<file path="config.mk">
export PLATFORM = ihp-sg13g2
export DESIGN_NAME = savomax_sync_gen
export DESIGN_NICKNAME = d
export VERILOG_FILES = /design/src/rtl/savomax_sync_gen.sv
export SDC_FILE = /design/constraint.sdc
export NUM_CORES = 1
export LEC_CHECK = 0
export ABC_AREA = 1
export ABC_CLOCK_PERIOD_IN_PS = 1430
export BUFFER_PORTS_ARGS = -buffer_cell sg13g2_buf_2
export CAP_MARGIN = 20
export CORE_UTILIZATION = 51
export DETAILED_ROUTE_END_ITERATION = 12
export PLACE_DENSITY_LB_ADDON = 0.08
export SETUP_SLACK_MARGIN = 0.02
export SLEW_MARGIN = 25
export SYNTH_ARGS = -nofsm -noshare
export SYNTH_HDL_FRONTEND = slang
export SYNTH_SLANG_ARGS = --single-unit
</file>
<file path="constraint.sdc">
create_clock -name clk_in -period 1.43 [get_ports clk_in]
set_input_delay 0.0715 -clock clk_in [delete_from_list [all_inputs] [get_ports clk_in]]
set_output_delay 0.0715 -clock clk_in [all_outputs]
set_load 0.01 [all_outputs]
</file>
<file path="src/rtl/savomax_sync_gen.sv">
// -----------------------------------------------------------------------------
// savomax_sync_gen
//
// Generates PAL or NTSC test sync timing (hsync, vsync, csync) from a single
// system clock. It is the transmit-side counterpart of the VSYNC-period format
// detector: a PAL field lasts longer than 18 ms and an NTSC field is shorter,
// so the detector can classify the stream from the vsync period alone.
//
// Optional feature, selected with the macro SAVOMAX_INTERLACE_EN:
//   defined   - fields alternate short/long (PAL 312/313, NTSC 262/263 lines),
//               and field_odd_out is 1 during the long field. The first field
//               after ARM is short.
//   undefined - progressive: fixed 312/262 lines, and field_odd_out is tied 0.
//
// Ports
//   clk_in          in   1  system clock
//   rst_n_in        in   1  asynchronous active-low reset
//   enable_in       in   1  level: 1 = generate, 0 = idle
//   format_sel_in   in   1  1 = PAL, 0 = NTSC (sampled at ARM and at field
//                           boundaries only)
//   hsync_out       out  1  horizontal sync, active low
//   vsync_out       out  1  vertical sync, active low
//   csync_out       out  1  composite sync, active low (hsync inverted in vsync)
//   field_start_out out  1  1-clk pulse coincident with the vsync_out falling edge
//   format_out      out  3  3'b000 idle, 3'b010 NTSC, 3'b100 PAL
//   field_odd_out   out  1  1 during the long field (interlace build only)
//   fsm_state_out   out  2  current FSM state (0 IDLE, 1 ARM, 2 RUN), debug only
//
// enable_in is a plain level with no handshake: RUN continues while it is high,
// and the FSM drops to IDLE in the cycle a low level is sampled.
// -----------------------------------------------------------------------------
module savomax_sync_gen #(
    parameter int unsigned CLK_FREQ    = 250_000,
    parameter int unsigned HSYNC_CLKS  = 1,
    parameter int unsigned VSYNC_LINES = 3
) (
    input  logic       clk_in,
    input  logic       rst_n_in,
    input  logic       enable_in,
    input  logic       format_sel_in,
    output logic       hsync_out,
    output logic       vsync_out,
    output logic       csync_out,
    output logic       field_start_out,
    output logic [2:0] format_out,
    output logic       field_odd_out,
    output logic [1:0] fsm_state_out
);

    // Line lengths in clocks. The NTSC product is taken at 64 bits so large
    // clock frequencies do not overflow before the divide.
    localparam logic [63:0] NTSC_NUM   = 64'(CLK_FREQ) * 64'd1001;
    localparam logic [15:0] LINE_PAL   = 16'(CLK_FREQ / 15625);
    localparam logic [15:0] LINE_NTSC  = 16'(NTSC_NUM / 64'd15_750_000);
    localparam logic [9:0]  LINES_PAL  = 10'd312;
    localparam logic [9:0]  LINES_NTSC = 10'd262;
    localparam logic [15:0] HSYNC_W    = 16'(HSYNC_CLKS);
    localparam logic [9:0]  VSYNC_W    = 10'(VSYNC_LINES);

`ifdef SAVOMAX_INTERLACE_EN
    localparam bit INTERLACE = 1'b1;
`else
    localparam bit INTERLACE = 1'b0;
`endif

    localparam logic [2:0] FMT_IDLE = 3'b000;
    localparam logic [2:0] FMT_NTSC = 3'b010;
    localparam logic [2:0] FMT_PAL  = 3'b100;

    typedef enum logic [1:0] {
        IDLE = 2'd0,
        ARM  = 2'd1,
        RUN  = 2'd2
    } state_t;

    state_t      state;
    logic        fmt;         // 1 = PAL for the current field
    logic        long_field;  // current field carries the extra line
    logic [15:0] h_cnt;
    logic [9:0]  l_cnt;

    logic [15:0] line_len;
    logic [9:0]  field_lines;
    logic        h_last;
    logic        l_last;
    logic        hs_n;
    logic        vs_n;
    logic        cs_n;

    always_comb begin
        line_len    = fmt ? LINE_PAL : LINE_NTSC;
        field_lines = (fmt ? LINES_PAL : LINES_NTSC) + {9'd0, long_field};
        h_last      = (h_cnt == line_len - 16'd1);
        l_last      = (l_cnt == field_lines - 10'd1);
        hs_n        = ~(h_cnt < HSYNC_W);
        vs_n        = ~(l_cnt < VSYNC_W);
        // Serration: hsync is inverted for the duration of vsync.
        cs_n        = hs_n ^ ~vs_n;
    end

    assign fsm_state_out = state;

    always_ff @(posedge clk_in or negedge rst_n_in) begin
        if (!rst_n_in) begin
            state           <= IDLE;
            fmt             <= 1'b0;
            long_field      <= 1'b0;
            h_cnt           <= 16'd0;
            l_cnt           <= 10'd0;
            hsync_out       <= 1'b1;
            vsync_out       <= 1'b1;
            csync_out       <= 1'b1;
            field_start_out <= 1'b0;
            format_out      <= FMT_IDLE;
            field_odd_out   <= 1'b0;
        end else begin
            // Idle output values unless RUN overrides them below.
            hsync_out       <= 1'b1;
            vsync_out       <= 1'b1;
            csync_out       <= 1'b1;
            field_start_out <= 1'b0;
            format_out      <= FMT_IDLE;
            field_odd_out   <= 1'b0;

            case (state)
                IDLE: begin
                    if (enable_in) state <= ARM;
                end

                ARM: begin
                    // Every start is a fresh short field at line 0.
                    fmt        <= format_sel_in;
                    long_field <= 1'b0;
                    h_cnt      <= 16'd0;
                    l_cnt      <= 10'd0;
                    state      <= RUN;
                end

                RUN: begin
                    if (!enable_in) begin
                        state <= IDLE;
                    end else begin
                        hsync_out       <= hs_n;
                        vsync_out       <= vs_n;
                        csync_out       <= cs_n;
                        field_start_out <= (h_cnt == 16'd0) && (l_cnt == 10'd0);
                        format_out      <= fmt ? FMT_PAL : FMT_NTSC;
                        field_odd_out   <= INTERLACE & long_field;

                        if (h_last) begin
                            h_cnt <= 16'd0;
                            if (l_last) begin
                                // Field boundary: the only point where the
                                // format selection is taken, so a field is
                                // never cut short or stretched mid-way.
                                l_cnt      <= 10'd0;
                                fmt        <= format_sel_in;
                                long_field <= INTERLACE & ~long_field;
                            end else begin
                                l_cnt <= l_cnt + 10'd1;
                            end
                        end else begin
                            h_cnt <= h_cnt + 16'd1;
                        end
                    end
                end

                default: state <= IDLE;
            endcase
        end
    end

endmodule

</file>
**Word level (Yosys, flattened, before mapping)**

Index checks and enable logic that the tools add are counted.
W data, S select, Z words.

- Add/subtract/negate cells: 5
- Magnitude comparators: 2
- Equal/unequal tests: 9
- Mux-type cells: 31
- Bitwise operators: 3
- Reductions and logical operators: 9

Operators by type and width:

| operator | count |
|---|---|
| $mux W16 | 2 |
| $pmux W16 S2 | 1 |
| $mux W10 | 3 |
| $pmux W10 S2 | 1 |
| $add A16 B1 Y16 const B | 1 |
| $eq A16 B16 Y1 | 1 |
| $logic_not A16 Y1 | 1 |
| $lt A16 B1 Y1 const B | 1 |
| $mux W1 | 14 |
| $add A10 B1 Y10 const B | 1 |
| $add A9 B1 Y10 | 1 |
| $eq A10 B10 Y1 | 1 |
| $logic_not A10 Y1 | 1 |
| $lt A10 B2 Y1 const B | 1 |
| $ne A2 B2 Y1 const B | 5 |
| $sub A10 B1 Y10 const B | 1 |
| $mux W3 | 3 |
| $mux W6 | 1 |
| $pmux W2 S3 | 1 |
| $sub A5 B1 Y6 const B | 1 |
| $mux W5 | 1 |
| $mux W2 | 2 |
| $pmux W1 S2 | 2 |
| $reduce_and A2 Y1 | 2 |
| 9 further kinds | 10 |

- Flip-flop bits (word level): 37
- Input bits: 4
- Output and inout port bits: 10
- Logic and storage cells: 69

**Longest topological paths before layout**

Gate-level depths: netlist (run 1).

- Depth after elaboration: 8
- Depth in mapped cells: 11
- Depth with buffers taken out: 11

**Worst setup path after synthesis (run 1)**

No wires, ideal clock.

- Path kind: reg-to-reg
- Start point: reg state[1], in the netlist fsm_state_out[1]
- End point: reg l_cnt[4]
- Setup time: 121 ps
- Arrival: 981 ps
- Required time: 1309 ps
- Slack: 328 ps
- Cell stages (with the launch flop): 10
- Buffers on the path: 0
- Period minus slack after synthesis: 1102 ps
- Cell sequence: dfrbpq_1 > nand2_2 > nor2_2 > inv_4 > a21oi_2 > nand3_1 > nand2_2 > nand2_2 > xnor2_1 > nor2b_1

- Word-level cells in the longest chain between the ends: 3
- Elaborated cells on any way between the ends: 7
- Classes of those cells: eq/ne (4); mux (1); reduce/logical (2)

Ends and longest elaborated chain:

| element | line | RTL |
|---|---|---|
| start: declaration | 76 | `state_t state;` |
| start signal: assignment | 105 | `state <= IDLE;` |
| start signal: assignment | 127 | `if (enable_in) state <= ARM;` |
| start signal: assignment | 136 | `state <= RUN;` |
| $eq A2 B2 Y1 or $eq A2 B1 Y1 (tied branches) | 125 | `case (state)` |
| $ne A2 B2 Y1 (no source line) or $reduce_bool A2 Y1 (tied branches) | - |  |
| $reduce_and A3 Y1 (no source line) | - |  |
| end signal: assignment | 160 | `l_cnt <= l_cnt + 10'd1;` |
| end: declaration | 80 | `logic [9:0] l_cnt;` |

Parallel ways exist; a longest one is shown, timed or not.
A chain may end at the register's enable or synchronous reset.

**Worst setup path after layout (run 1)**

- Start point: reg h_cnt[0]
- End point: reg h_cnt[15]

- Word-level cells in the longest chain between the ends: 4
- Elaborated cells on any way between the ends: 5
- Classes of those cells: add/sub (1); eq/ne (1); mux (3)

Ends and longest elaborated chain:

| element | line | RTL |
|---|---|---|
| start: declaration | 79 | `logic [15:0] h_cnt;` |
| start signal: assignment | 163 | `h_cnt <= h_cnt + 16'd1;` |
| $add A16 B1 Y16 or $eq A16 B16 Y1 (tied branches) | 163, 93 |  |
| $mux W16 (*) | 150 | `if (h_last) begin` |
| $mux W16 (*) | 140 | `if (!enable_in) begin` |
| $pmux W16 S2 (*) | 125 |  |

Every way passes the cells marked *; elsewhere a longest branch is shown, timed or not. The select of a mux whose other input is x is not followed.

==> run summary, run 1 <==
The run finished with clean final reports. The via count of the first global-routing pass came to 1446. The area growth from synthesis to final layout is 12.7%. In this design, the critical path's most frequently occurring cell is nand3_1. Buffers inserted during clock tree synthesis total 9.

Global routing used 5.99% of the available tracks across all layers. Counting flops and latches in the post-synthesis netlist gives 35. The number of inserted diodes came out at 0. The cell count after synthesis came out at 211. The number of antenna violations at the first check in global routing came to 0. The total overflow reported by the global router is 0. Setup violations remaining at the end of the flow were counted as 0.

The count of final max-slew check failures came out at 0. The HPWL after detailed placement is 3860 um. The worst slew margin relative to its limit is 91.4%. The peak clock frequency supported by timing came out at 796 MHz. The detailed-route wire length is 5030 um. In this run the worst hold path is classified as in -> reg.

The iteration-0 DRC count of the detailed router is 89. The first-pass GRT wire length came out at 8400 um. In the routed design, unresolved DRC markers number 0. The ratio of routed vias to standard cells is 5.79. The number of max-fanout violations in the final report is 0.

The layout net count is 253. The highest ir drop seen on vdd is 13900 uV. The routed layout has 1459 vias. The number of logic stages on the critical path including buffering came out at 8. Before antenna repair, the detailed router went through 4 iterations. The clock network latency to the later pin of the worst-skew pair is 0.22 ns. The data required time at the worst endpoint is 1.54 ns.

14 I/O pins were placed. Walking the worst path, the cells encountered are nand2_1 -> nor2_1 -> nand3_1 -> nor3_2 -> nand3_1 -> nor2b_2 -> nand3_1 -> nand2_1. The ratio of total power to cell area came out at 667 nW/um^2. The number of filler instances in the final layout is 329. The worst hold path was traced through 3 stages. The number of buffers and inverters on the critical path came out at 0. The master of the slowest instance on the critical path is dfrbpq_1. The die extent in x came out at 114 um. The minimum clock period after layout is 1.26 ns. The mean instance size in the synthesized netlist is 15.1 um^2.

The max-cap violation count came out at 0. Row generation in the floorplan step produced 20 rows. The top cell type by area accounts for 53.7% of the synthesized area.

The clock slew at the register clock pins of the worst setup and hold paths is 0.04 ns. The number of hold buffers added after CTS came out at 0. The clock skew is 0.00523 ns. In this run, distinct cell masters in the synthesized netlist total 27.

The total number of clock tree sinks came out at 35. The worst-margin pin slew came out at 0.215 ns. The height of the die is 114 um. The depth of the worst register-to-register path came out at 8. The overall power consumption is 2.40 mW. STA classifies the critical path endpoint as a flop.

Entering global routing, the biggest net connects 9 pins. The cell sitting at the root of the clock tree is a buf_4. Setup repair after global routing left no endpoint under its margin. The buffer depth of the longest clock path came out at 2. The longest individual stage delay on the worst path came out at 0.23 ns. The tap cell count is 0. The routed length per placed instance is 20.0 um. The post-synthesis cell type with the largest combined area is dfrbpq_1.

Of the available clock period, the critical path in the final layout requires 87.8%. By area the synthesized netlist is led by dfrbpq_1 54%, nor2_1 8.4%, nand2_1 5.2%. Adding up every negative setup slack in the final design gives 0 ns. The die outline area came out at 13000 um^2. The count of buffers added on input and output ports is 11.

The cell area that synthesis handed to floorplanning was 3190 um^2. The core box area came out at 5950 um^2. The TritonCTS clock tree is done. The initial core utilization is 53.6%. The count of final hold-check violations is 0. In this run the worst path has a maximum fanout of 5. The share of the yosys chip area belonging to registers is 53.7%. The proportion of layout cells with a drive suffix above 1 came out at 15.5%. The congestion estimate from routability-driven global placement came to 0.473. Broken down by cell family, the worst path's largest delay share belongs to simple AND/OR/NAND/NOR gates. The total number of H-tree levels is 3. STA classifies the critical path startpoint as a flop. For the worst setup path, the data arrival time is 1.36 ns. Once detail routing completed, the nets flagged for antenna violations numbered 0. The classification of the worst setup path is reg -> reg. The leakage power came out at 163 nW. The count of warnings emitted by yosys came out at 1.
-- worst min-delay path, cell delays in order --
cell and delay [ns]:
buf_2 0.05, nor2_1 0.03, a21oi_1 0.03
-- registers in the layout, indices dropped and copies added, names as in the netlist --
signal / count
fmt: 1
format_out: 2
csync_out: 1
hsync_out: 1
h_cnt: 16
field_start_out: 1
fsm_state_out: 2
l_cnt: 10
vsync_out: 1
-- logic make-up after synthesis --
| kind of cell | Yosys count | share of synthesized area, % |
|---|---|---|
| simple gates | 114 | 30.6 |
| flops | 35 | 53.7 |
| buf+inv | 31 | 6.37 |
| compound gates | 29 | 8.64 |
| xor+xnor | 1 | 0.455 |
| other cells | 1 | 0.227 |
-- synthesized netlist by cell type, drive strengths merged --
library cell and n:
tielo 1, nand4 3, xnor2 1, nor2b 8, nand3b 1, a21oi 17, and2 4, nor3 11
inv 28, nand2b 1, and3 1, dfrbpq 35, nor4 3, nand2 27, nor2 39, a21o 2
buf 3, nand3 16, o21ai 10
-- through the flow --
stage          utilization [%]  setup slack, ns  hold slack [ns]  cell area (um^2)  cells
3_5_place_dp              56.5            0.136            0.251              3360    231
5_1_grt                   60.4           0.0594          0.00521              3600    252
4_1_cts                   59.1            0.118          0.00964              3520    245
6_report                  60.4            0.174           0.0272              3600    252
2_1_floorplan                -            0.328            0.169              3200    212
3_3_place_gp              56.5            0.176            0.251              3360    231
-- placed cells by master (no fill, tap or decap) --
master,count
a21o_1,2
a21oi_1,16
a21oi_2,1
and2_1,4
and3_1,1
buf_1,14
buf_2,13
buf_4,9
buf_8,2
dfrbpq_1,35
inv_1,30
inv_2,1
inv_4,2
nand2_1,23
nand2_2,4
nand2b_1,1
nand3_1,16
nand3b_1,1
nand4_1,3
nor2_1,37
nor2_2,2
nor2b_1,6
nor2b_2,2
nor3_1,9
nor3_2,2
nor4_1,2
nor4_2,1
o21ai_1,10
tielo,2
xnor2_1,1
-- path summary, 6_finish.rpt --
check	endpoint	from	slack, ns
max	h_cnt[15]	h_cnt[0]	0.17
min	fmt	format_sel_in	0.03
max reg2reg	h_cnt[15]	h_cnt[0]	0.17
min reg2reg	format_out[1]	fmt	0.29
max in group asynchronous	h_cnt[12]	rst_n_in	0.92
min in group asynchronous	h_cnt[8]	rst_n_in	0.11
-- power breakdown --
group          internal, mW  switching [mW]
Clock                 0.240           0.223
Sequential             1.47          0.0562
Combinational         0.170           0.243
-- routing by layer --
layer | global-route usage, % | vias to the layer above | routed length [um]
Metal1 | - | 791 | -
Metal2 | 16.0 | 646 | 2710
Metal3 | 8.84 | 22 | 2190
Metal4 | 0 | 0 | 131
Metal5 | 0 | - | 0
-- final cells by class --
class | count | area (um^2) | area share [%]
Clock buffer | 9 | 131 | 3.63
Tie cell | 2 | 14.5 | 0.404
Sequential cell | 35 | 1710 | 47.7
Inverter | 28 | 165 | 4.59
Timing Repair Buffer | 29 | 267 | 7.42
Multi-Input combinational cell | 144 | 1280 | 35.5
Clock inverter | 5 | 27.2 | 0.757
-- what timing repair did --
action / CTS / global route
gates resized for setup: 0 / 1
endpoints found under the setup margin: 0 / 6
setup buffers: 0 / 7
Note: power is estimated with default switching activity, not from simulation.
==> run 2, diff against run 1 <==
--- a/config.mk
+++ b/config.mk
@@ -6,5 +6,4 @@
 export NUM_CORES = 1
 export LEC_CHECK = 0
-export ABC_AREA = 1
 export ABC_CLOCK_PERIOD_IN_PS = 1430
 export BUFFER_PORTS_ARGS = -buffer_cell sg13g2_buf_2
==> constraint.sdc (replaced) <==
create_clock -name clk_in -period 1.43 [get_ports clk_in]
set_input_delay 0.286 -clock clk_in [delete_from_list [all_inputs] [get_ports clk_in]]
set_output_delay 0.286 -clock clk_in [all_outputs]
set_load 0.01 [all_outputs]
==> run 2 against run 1 <==
Net effect:
- design area is 0.45% lower
- cell count shrank 8.3%
- fmax down 4.3%
- register-to-register slack worse by 0.06 ns
- synthesized area grew 1.6%
- total power rose by 0.76%
- sequential share of layout area increased by 0.22 points
- clock power barely moved
- critical path depth down 1
- clock skew barely moved
- clock-buffer cell count unchanged
- core utilization is 0.64 points lower
==> run summary, run 2 <==
Status: finished clean (unchanged). The iteration-0 DRC count of the detailed router was 68 (was 89). The total of flip-flops plus latches after synthesis is 35 (unchanged). The placed instance area was 3410 um^2 (was 3360 um^2). Leading registers by flop count: h_cnt (16), l_cnt (10) (unchanged).

The most repeated library cell on the critical path is buf_1 (was nand3_1). The main flop type after synthesis is dfrbpq_1 (unchanged). The HPWL after detailed placement came to 3700 um (was 3860 um). The leading cell type by number of instances after synthesis is dfrbpq_1 (was nor2_1). The die outline area is 13200 um^2 (was 13000 um^2). The clock network latency to the later pin of the worst-skew pair is 0.22 ns (about the same). The max-cap violation count came to 0 (unchanged). The die extent in x was 115 um (was 114 um). The data required time at the worst endpoint came to 1.52 ns (was 1.54 ns).

The type of destination of the critical path was a flop (unchanged). The final setup violation count came out at 0 (unchanged). The detailed-route wire length is 4950 um (was 5030 um).

The longest individual stage delay on the worst path is 0.25 ns (was 0.23 ns). The number of max-fanout violations in the final report is 0 (unchanged). The area used by sequential logic in the layout was 1710 um^2 (unchanged). The global placer's final weighted congestion came to 0.511 (was 0.473). The final sum of negative setup slack came out at 0 ns (unchanged).

The worst slew margin relative to its limit was 90.7% (was 91.4%). The synthesized cell area is 3240 um^2 (was 3190 um^2). The TritonCTS clock tree is done (unchanged). The worst-margin pin slew is 0.232 ns (was 0.215 ns). The count of final max-slew check failures is 0 (unchanged). The layout net count is 232 (was 253). The number of buffers and inverters on the critical path is 2 (was 0). The total number of clock tree sinks came out at 35 (unchanged).

The largest net degree at the start of global routing came to 9 (unchanged). RSZ-0062 raised after global routing: no (unchanged). The total number of H-tree levels was 3 (unchanged). The number of non-filler instances in the completed layout is 231 (was 252).

The classification of the worst setup path is reg -> reg (unchanged). The DRC violation count after routing came to 0 (unchanged). The number of standard-cell rows in the floorplan is 20 (unchanged). The first-pass GRT wire length is 8290 um (was 8400 um). The number of flip-flops under the largest register name is 16 (unchanged).

The count of buffers added by post-CTS timing repair for setup came out at 0 (unchanged). The first-pass detailed-route iteration total is 4 (unchanged). The count of warnings emitted by yosys came out at 1 (unchanged). Cell types with the largest area share after synthesis: dfrbpq_1 53%, nor2_1 5.1%, o21ai_1 4.2% (was dfrbpq_1 54%, nor2_1 8.4%, nand2_1 5.2%). The initial core utilization came out at 54.2% (was 53.6%). The cell family contributing the most delay on the critical path is simple AND/OR/NAND/NOR gates (unchanged). The count of final hold-check violations is 0 (unchanged). The most common cell after layout, fill and taps aside was dfrbpq_1 (was nor2_1). The mean instance size in the synthesized netlist came out at 16.7 um^2 (was 15.1 um^2). The tap cell count is 0 (unchanged).

The clock slew at the register clock pins of the worst setup and hold paths is 0.04 ns (about the same). The worst path arrival time is 1.41 ns (was 1.36 ns). The core box area is 5990 um^2 (was 5950 um^2). The via total after detailed routing came out at 1432 (was 1459). The minimum clock period after layout was 1.31 ns (was 1.26 ns). The period utilization is 91.8% (was 87.8%). The type of the most critical hold path is in -> reg (unchanged). The peak clock frequency supported by timing is 762 MHz (was 796 MHz). The overall track demand over capacity in global routing came out at 5.69% (was 5.99%). The height of the die is 115 um (was 114 um). The post-synthesis cell type with the largest combined area was dfrbpq_1 (unchanged). Most numerous cell types in the synthesized netlist: 35 x dfrbpq_1, 23 x nor2_1, 18 x nand2_1, 15 x o21ai_1 (was 37 x nor2_1, 35 x dfrbpq_1, 25 x inv_1, 23 x nand2_1).

Highest-count cells in the layout ignoring fill and taps: 35 x dfrbpq_1, 23 x nor2_1, 18 x nand2_1, 18 x inv_1, 17 x buf_1 (was 37 x nor2_1, 35 x dfrbpq_1, 30 x inv_1). The proportion of layout cells with a drive suffix above 1 came out at 11.3% (was 15.5%). The area occupied by multi-input gates is 1380 um^2 (was 1280 um^2).

The post-placement cell count is 215 (was 231). The leakage power is 167 nW (was 163 nW). The largest register by flop count is h_cnt (unchanged). The via count of the first global-routing pass came out at 1462 (was 1446). The number of hold buffers added after CTS is 0 (unchanged). The share of the yosys chip area belonging to registers is 52.9% (was 53.7%). The number of primary I/O pins is 14 (unchanged). The library cell used as clock root buffer was buf_4 (unchanged). The routed length per placed instance is 21.4 um (was 20.0 um). The share of the synthesized area in the top cell type was 52.9% (was 53.7%). The clock buffer count from CTS is 9 (unchanged). The ratio of total power to cell area came out at 675 nW/um^2 (was 667 nW/um^2).

The startpoint kind of the worst setup timing path is a flop (unchanged). The area growth from synthesis to final layout was 10.3% (was 12.7%). The finished layout cell area is 3580 um^2 (was 3600 um^2).

The clock skew came to 0.00521 ns (was 0.00523 ns). The post-detailed-route count of antenna-violating nets was 0 (unchanged). Series of cell instances along the critical path: nand3b_1 -> buf_1 -> nor3_2 -> buf_1 -> nand3_1 -> or3_1 -> a21oi_1 (was nand2_1 -> nor2_1 -> nand3_1 -> nor3_2 -> nand3_1 -> nor2b_2 -> nand3_1 -> nand2_1). The number of antenna violations at the first check in global routing is 0 (unchanged).

The total overflow reported by the global router came out at 0 (unchanged). The ratio of routed vias to standard cells is 6.20 (was 5.79). The count of buffers from port buffering came out at 11 (unchanged). The number of inserted diodes is 0 (unchanged).

The highest ir drop seen on vdd is 6010 uV (was 13900 uV). The count of cells resized by post-cts repair came to 0 (unchanged). The cell count after synthesis is 194 (was 211).

The largest driver fanout on the critical path came to 7 (was 5). The master of the slowest instance on the critical path is dfrbpq_1 (unchanged). The number of filler instances in the final layout was 318 (was 329).

The buffer depth of the longest clock path came to 2 (unchanged). The number of distinct standard cells referenced by the synthesized netlist was 31 (was 27).
==> run 2: cell count changes in the layout (fill, tap and decap cells not counted), moves of 4 or more <==
cell	before	now
nor2b_1	6	2
inv_1	30	18
nand2_1	23	18
mux2_1	0	4
nor2_1	37	23
nor3_1	9	2
nor4_1	2	7
xor2_1	0	8
nand4_1	3	7
a21oi_1	16	7
nand2_2	4	0
o21ai_1	10	15
==> run 2: logic make-up after synthesis <==
kind of cell / count (synthesis) / synth area share (%)
AOI/OAI and AO/OA: 27 / 8.16
xor gates and xnor gates: 12 / 5.37
buffers and inverters: 21 / 4.36
DFF: 35 / 52.9
muxes: 4 / 2.24
other: 1 / 0.224
and+or+nand+nor: 94 / 26.8
==> run 2: tightest hold or removal path, cell delays in order <==
cell and delay, ns:
buf_2 0.06, inv_1 0.03, nor3_1 0.03
==> run 2: path summary, 6_finish.rpt <==
kind	start	to	slack, ns	depth (start not counted)
min reg2reg	h_cnt[14]	h_cnt[14]	0.32	1
min in group asynchronous	rst_n_in	l_cnt[6]	0.31	1
max	fsm_state_out[1]	l_cnt[9]	0.12	7
min	enable_in	fsm_state_out[0]	0.22	3
max in group asynchronous	rst_n_in	h_cnt[4]	0.76	3
max reg2reg	fsm_state_out[1]	l_cnt[9]	0.12	7
==> run 2: routing by layer <==
layer / share of wire, % / wire length, um / up-vias / global-route usage (%)
Metal5: 0 / 0 / - / 0
Metal4: 2.1 / 102 / 0 / 0
Metal3: 46 / 2280 / 30 / 9.54
Metal2: 52 / 2570 / 634 / 13.7
Metal1: - / - / 768 / -
==> run 2: power breakdown <==
part / internal, mW / switching [mW] / total (mW)
clock network: 0.241 / 0.224 / 0.465
logic: 0.170 / 0.252 / 0.422
registers: 1.47 / 0.0586 / 1.53
==> run 2: area by class of cell <==
| cell class | count | area share (%) |
|---|---|---|
| Sequential cell | 35 | 47.9 |
| Multi-Input combinational cell | 137 | 38.6 |
| Timing Repair Buffer | 30 | 6.74 |
| Clock buffer | 9 | 3.65 |
| Inverter | 13 | 1.98 |
| Clock inverter | 5 | 0.760 |
| Tie cell | 2 | 0.405 |
==> run 2: stage by stage <==
step | hold WS, ns | util [%] | worst slack (ns) | power (mW)
4_1_cts | 0.211 | 59.5 | 0.122 | 2.43
6_report | 0.220 | 59.8 | 0.118 | 2.42
3_3_place_gp | 0.303 | 56.9 | 0.119 | 1.96
2_1_floorplan | 0.283 | - | 0.234 | 1.80
3_5_place_dp | 0.315 | 56.9 | 0.0627 | 1.96
5_1_grt | 0.200 | 59.8 | 0.0136 | 2.53
==> run 3, diff against run 2 <==
- MAX_ROUTING_LAYER: default -> Metal4
==> run 3 against run 2 <==
Net effect:
- total power about the same
- die area unchanged
- sequential power about the same
- clock power about the same
- via count up 1.9%
- critical endpoint unchanged
- wire length up 0.24%
- highest routed layer unchanged
==> run summary, run 3 (synthesized netlist as in run 2, its figures left out) <==
The type of the most critical hold path is in -> reg (unchanged). The max-cap violation count came out at 0 (unchanged). The leakage power came out at 167 nW (unchanged). The routed length per placed instance was 21.5 um (was 21.4 um). The top routing layer in use is Metal4 (unchanged).

The via count of the first global-routing pass is 1470 (was 1462). The depth of the worst register-to-register path is 7 (unchanged). The ratio of routed vias to standard cells is 6.32 (was 6.20). The first-pass GRT wire length is 8290 um (unchanged). The HPWL after detailed placement is 3700 um (unchanged). The ratio of total power to cell area is 675 nW/um^2 (about the same). The detailed-route wire length is 4960 um (was 4950 um). The via total after detailed routing is 1459 (was 1432). The critical hold path startpoint is enable_in (unchanged). The overall power consumption is 2.42 mW (about the same). The classification of the worst setup path is reg -> reg (unchanged). The length of routed Metal4 wiring is 131 um (was 102 um). The DRC violation count after routing came out at 0 (unchanged).

The iteration-0 DRC count of the detailed router came out at 63 (was 68). The number of primary I/O pins is 14 (unchanged). The most common cell after layout, fill and taps aside is dfrbpq_1 (unchanged). The worst reg2reg path startpoint is fsm_state_out[1] (unchanged). The finished layout cell area is 3580 um^2 (unchanged). The logic gate share of total power is 17.5% (was 17.4%). The number of max-fanout violations in the final report came out at 0 (unchanged). The number of hold buffers added after CTS is 0 (unchanged). The initial core utilization came to 54.2% (unchanged). The number of inserted diodes is 0 (unchanged). The minimum clock period after layout is 1.31 ns (about the same). The data required time at the worst endpoint is 1.52 ns (about the same). The largest driver fanout on the critical path came out at 7 (unchanged). The library cell used as clock root buffer was buf_4 (unchanged). The routed wire length on Metal3 came out at 2300 um (was 2280 um). The number of standard-cell rows in the floorplan is 20 (unchanged). The die extent in x is 115 um (unchanged).

RSZ-0062 raised after global routing: no (unchanged). The die outline area came to 13200 um^2 (unchanged). The number of filler instances in the final layout came to 318 (unchanged). The global placer's final weighted congestion is 0.632 (was 0.511). The final setup violation count is 0 (unchanged). The tap cell count came out at 0 (unchanged). The type of destination of the critical path is a flop (unchanged). The overall track demand over capacity in global routing came out at 7.95% (was 5.69%). The number of flip-flops under the largest register name came out at 16 (unchanged).

The post-detailed-route count of antenna-violating nets came out at 0 (unchanged). The cell internal power dissipation was 1.88 mW (about the same). The share of total power in sequential cells came out at 63.2% (was 63.3%). The period utilization is 91.4% (was 91.8%).

The largest net degree at the start of global routing is 9 (unchanged). The placed instance area is 3410 um^2 (unchanged). The clock skew came to 0.00538 ns (was 0.00521 ns).

The clock network latency to the later pin of the worst-skew pair came out at 0.22 ns (about the same). The setup slack of the worst register-to-register path is 0.12 ns (about the same). The core box area came to 5990 um^2 (unchanged). The hold slack is 0.220 ns (about the same). The proportion of layout cells with a drive suffix above 1 is 11.3% (unchanged). The worst path arrival time is 1.40 ns (was 1.41 ns). The buffer depth of the longest clock path came to 2 (unchanged). The final sum of negative setup slack came out at 0 ns (unchanged).

The startpoint kind of the worst setup timing path is a flop (unchanged). The total number of H-tree levels came out at 3 (unchanged). Leading registers by flop count: h_cnt (16), l_cnt (10) (unchanged).

The worst slew margin relative to its limit is 90.7% (about the same). The height of the die came out at 115 um (unchanged). Status: finished clean (unchanged). The power share of the clock group is 19.2% (about the same). The number of antenna violations at the first check in global routing came out at 0 (unchanged). The destination of the worst hold path is fsm_state_out[0] (unchanged). Highest-count cells in the layout ignoring fill and taps: 35 x dfrbpq_1, 23 x nor2_1, 18 x nand2_1, 18 x inv_1, 17 x buf_1 (unchanged). The destination of the worst register-to-register timing path is l_cnt[9] (unchanged). The area growth from synthesis to final layout was 10.3% (unchanged).

The layout net count came out at 232 (unchanged). The highest ir drop seen on vdd came out at 5990 uV (was 6010 uV). The net switching share of the total power came out at 22.2% (was 22.1%). The clock buffer count from CTS came out at 9 (unchanged). The wire length on Metal2 came to 2530 um (was 2570 um). The first-pass detailed-route iteration total came out at 4 (unchanged). The power spent charging and discharging nets came out at 536 uW (was 535 uW). The largest register by flop count is h_cnt (unchanged). The count of buffers from port buffering came out at 11 (unchanged). The TritonCTS clock tree is done (unchanged). The worst-margin pin slew is 0.234 ns (was 0.232 ns). The clock slew at the register clock pins of the worst setup and hold paths came out at 0.04 ns (about the same). The count of final max-slew check failures is 0 (unchanged). The peak clock frequency supported by timing came out at 765 MHz (was 762 MHz). The count of cells along the worst hold path is 3 (unchanged). The total overflow reported by the global router was 0 (unchanged). The count of final hold-check violations came out at 0 (unchanged). The total number of clock tree sinks is 35 (unchanged).
==> run 3: stage by stage <==
step	std cells	setup slack (ns)	util, %
after CTS	229	0.122	59.5
after global placement	215	0.119	56.9
after detailed placement	215	0.0627	56.9
after floorplan	195	0.234	-
after global routing	231	0.0123	59.8
final	231	0.123	59.8
==> run 3: final cells by class <==
cell class,instances,area (um^2),share of cell area (%)
sequential,35,1710,47.9
clock inverter,5,27.2,0.760
timing repair buffer,30,241,6.74
tie,2,14.5,0.405
inverter,13,70.8,1.98
multi-input combinational,137,1380,38.6
clock buffer,9,131,3.65
==> run 3: worst max-delay path, stage by stage (launching register included) <==
cell and delay, ns:
dfrbpq_1 0.25, nand3b_1 0.15, buf_1 0.15, nor3_2 0.16, buf_1 0.13, nand3_1 0.11
or3_1 0.15, a21oi_1 0.07
==> run 3: how the worst max path moves through the flow <==
stage / start / endpoint / slack [ns] / depth (start not counted)
4_1_cts: fsm_state_out[1] / l_cnt[5] / 0.12 / 6
3_5_place_dp: enable_in / l_cnt[5] / 0.06 / 7
5_1_grt: fsm_state_out[1] / l_cnt[9] / 0.01 / 7
6_report: fsm_state_out[1] / l_cnt[9] / 0.12 / 7
2_1_floorplan: enable_in / h_cnt[12] / 0.23 / 6
3_3_place_gp: enable_in / l_cnt[5] / 0.12 / 7
==> run 3: per-layer routing <==
metal,global-route usage (%),up-vias
Metal1,-,768
Metal2,14.3,654
Metal3,9.20,37
Metal4,0,0
Metal5,-,-
==> run 3: repair_timing <==
item                                    4_1_cts  5_1_grt
resized for setup                             0        0
endpoints found under the setup margin        0        7
setup buffers                                 0        2
==> run 3: power groups by stage <==
stage	sequential (mW)	clock, mW	combinational [mW]
final	1.53	0.465	0.424
after global routing	1.54	0.519	0.473
after CTS	1.53	0.475	0.421
after detailed placement	1.54	0	0.415
after global placement	1.54	0	0.413
after floorplan	1.55	0	0.248
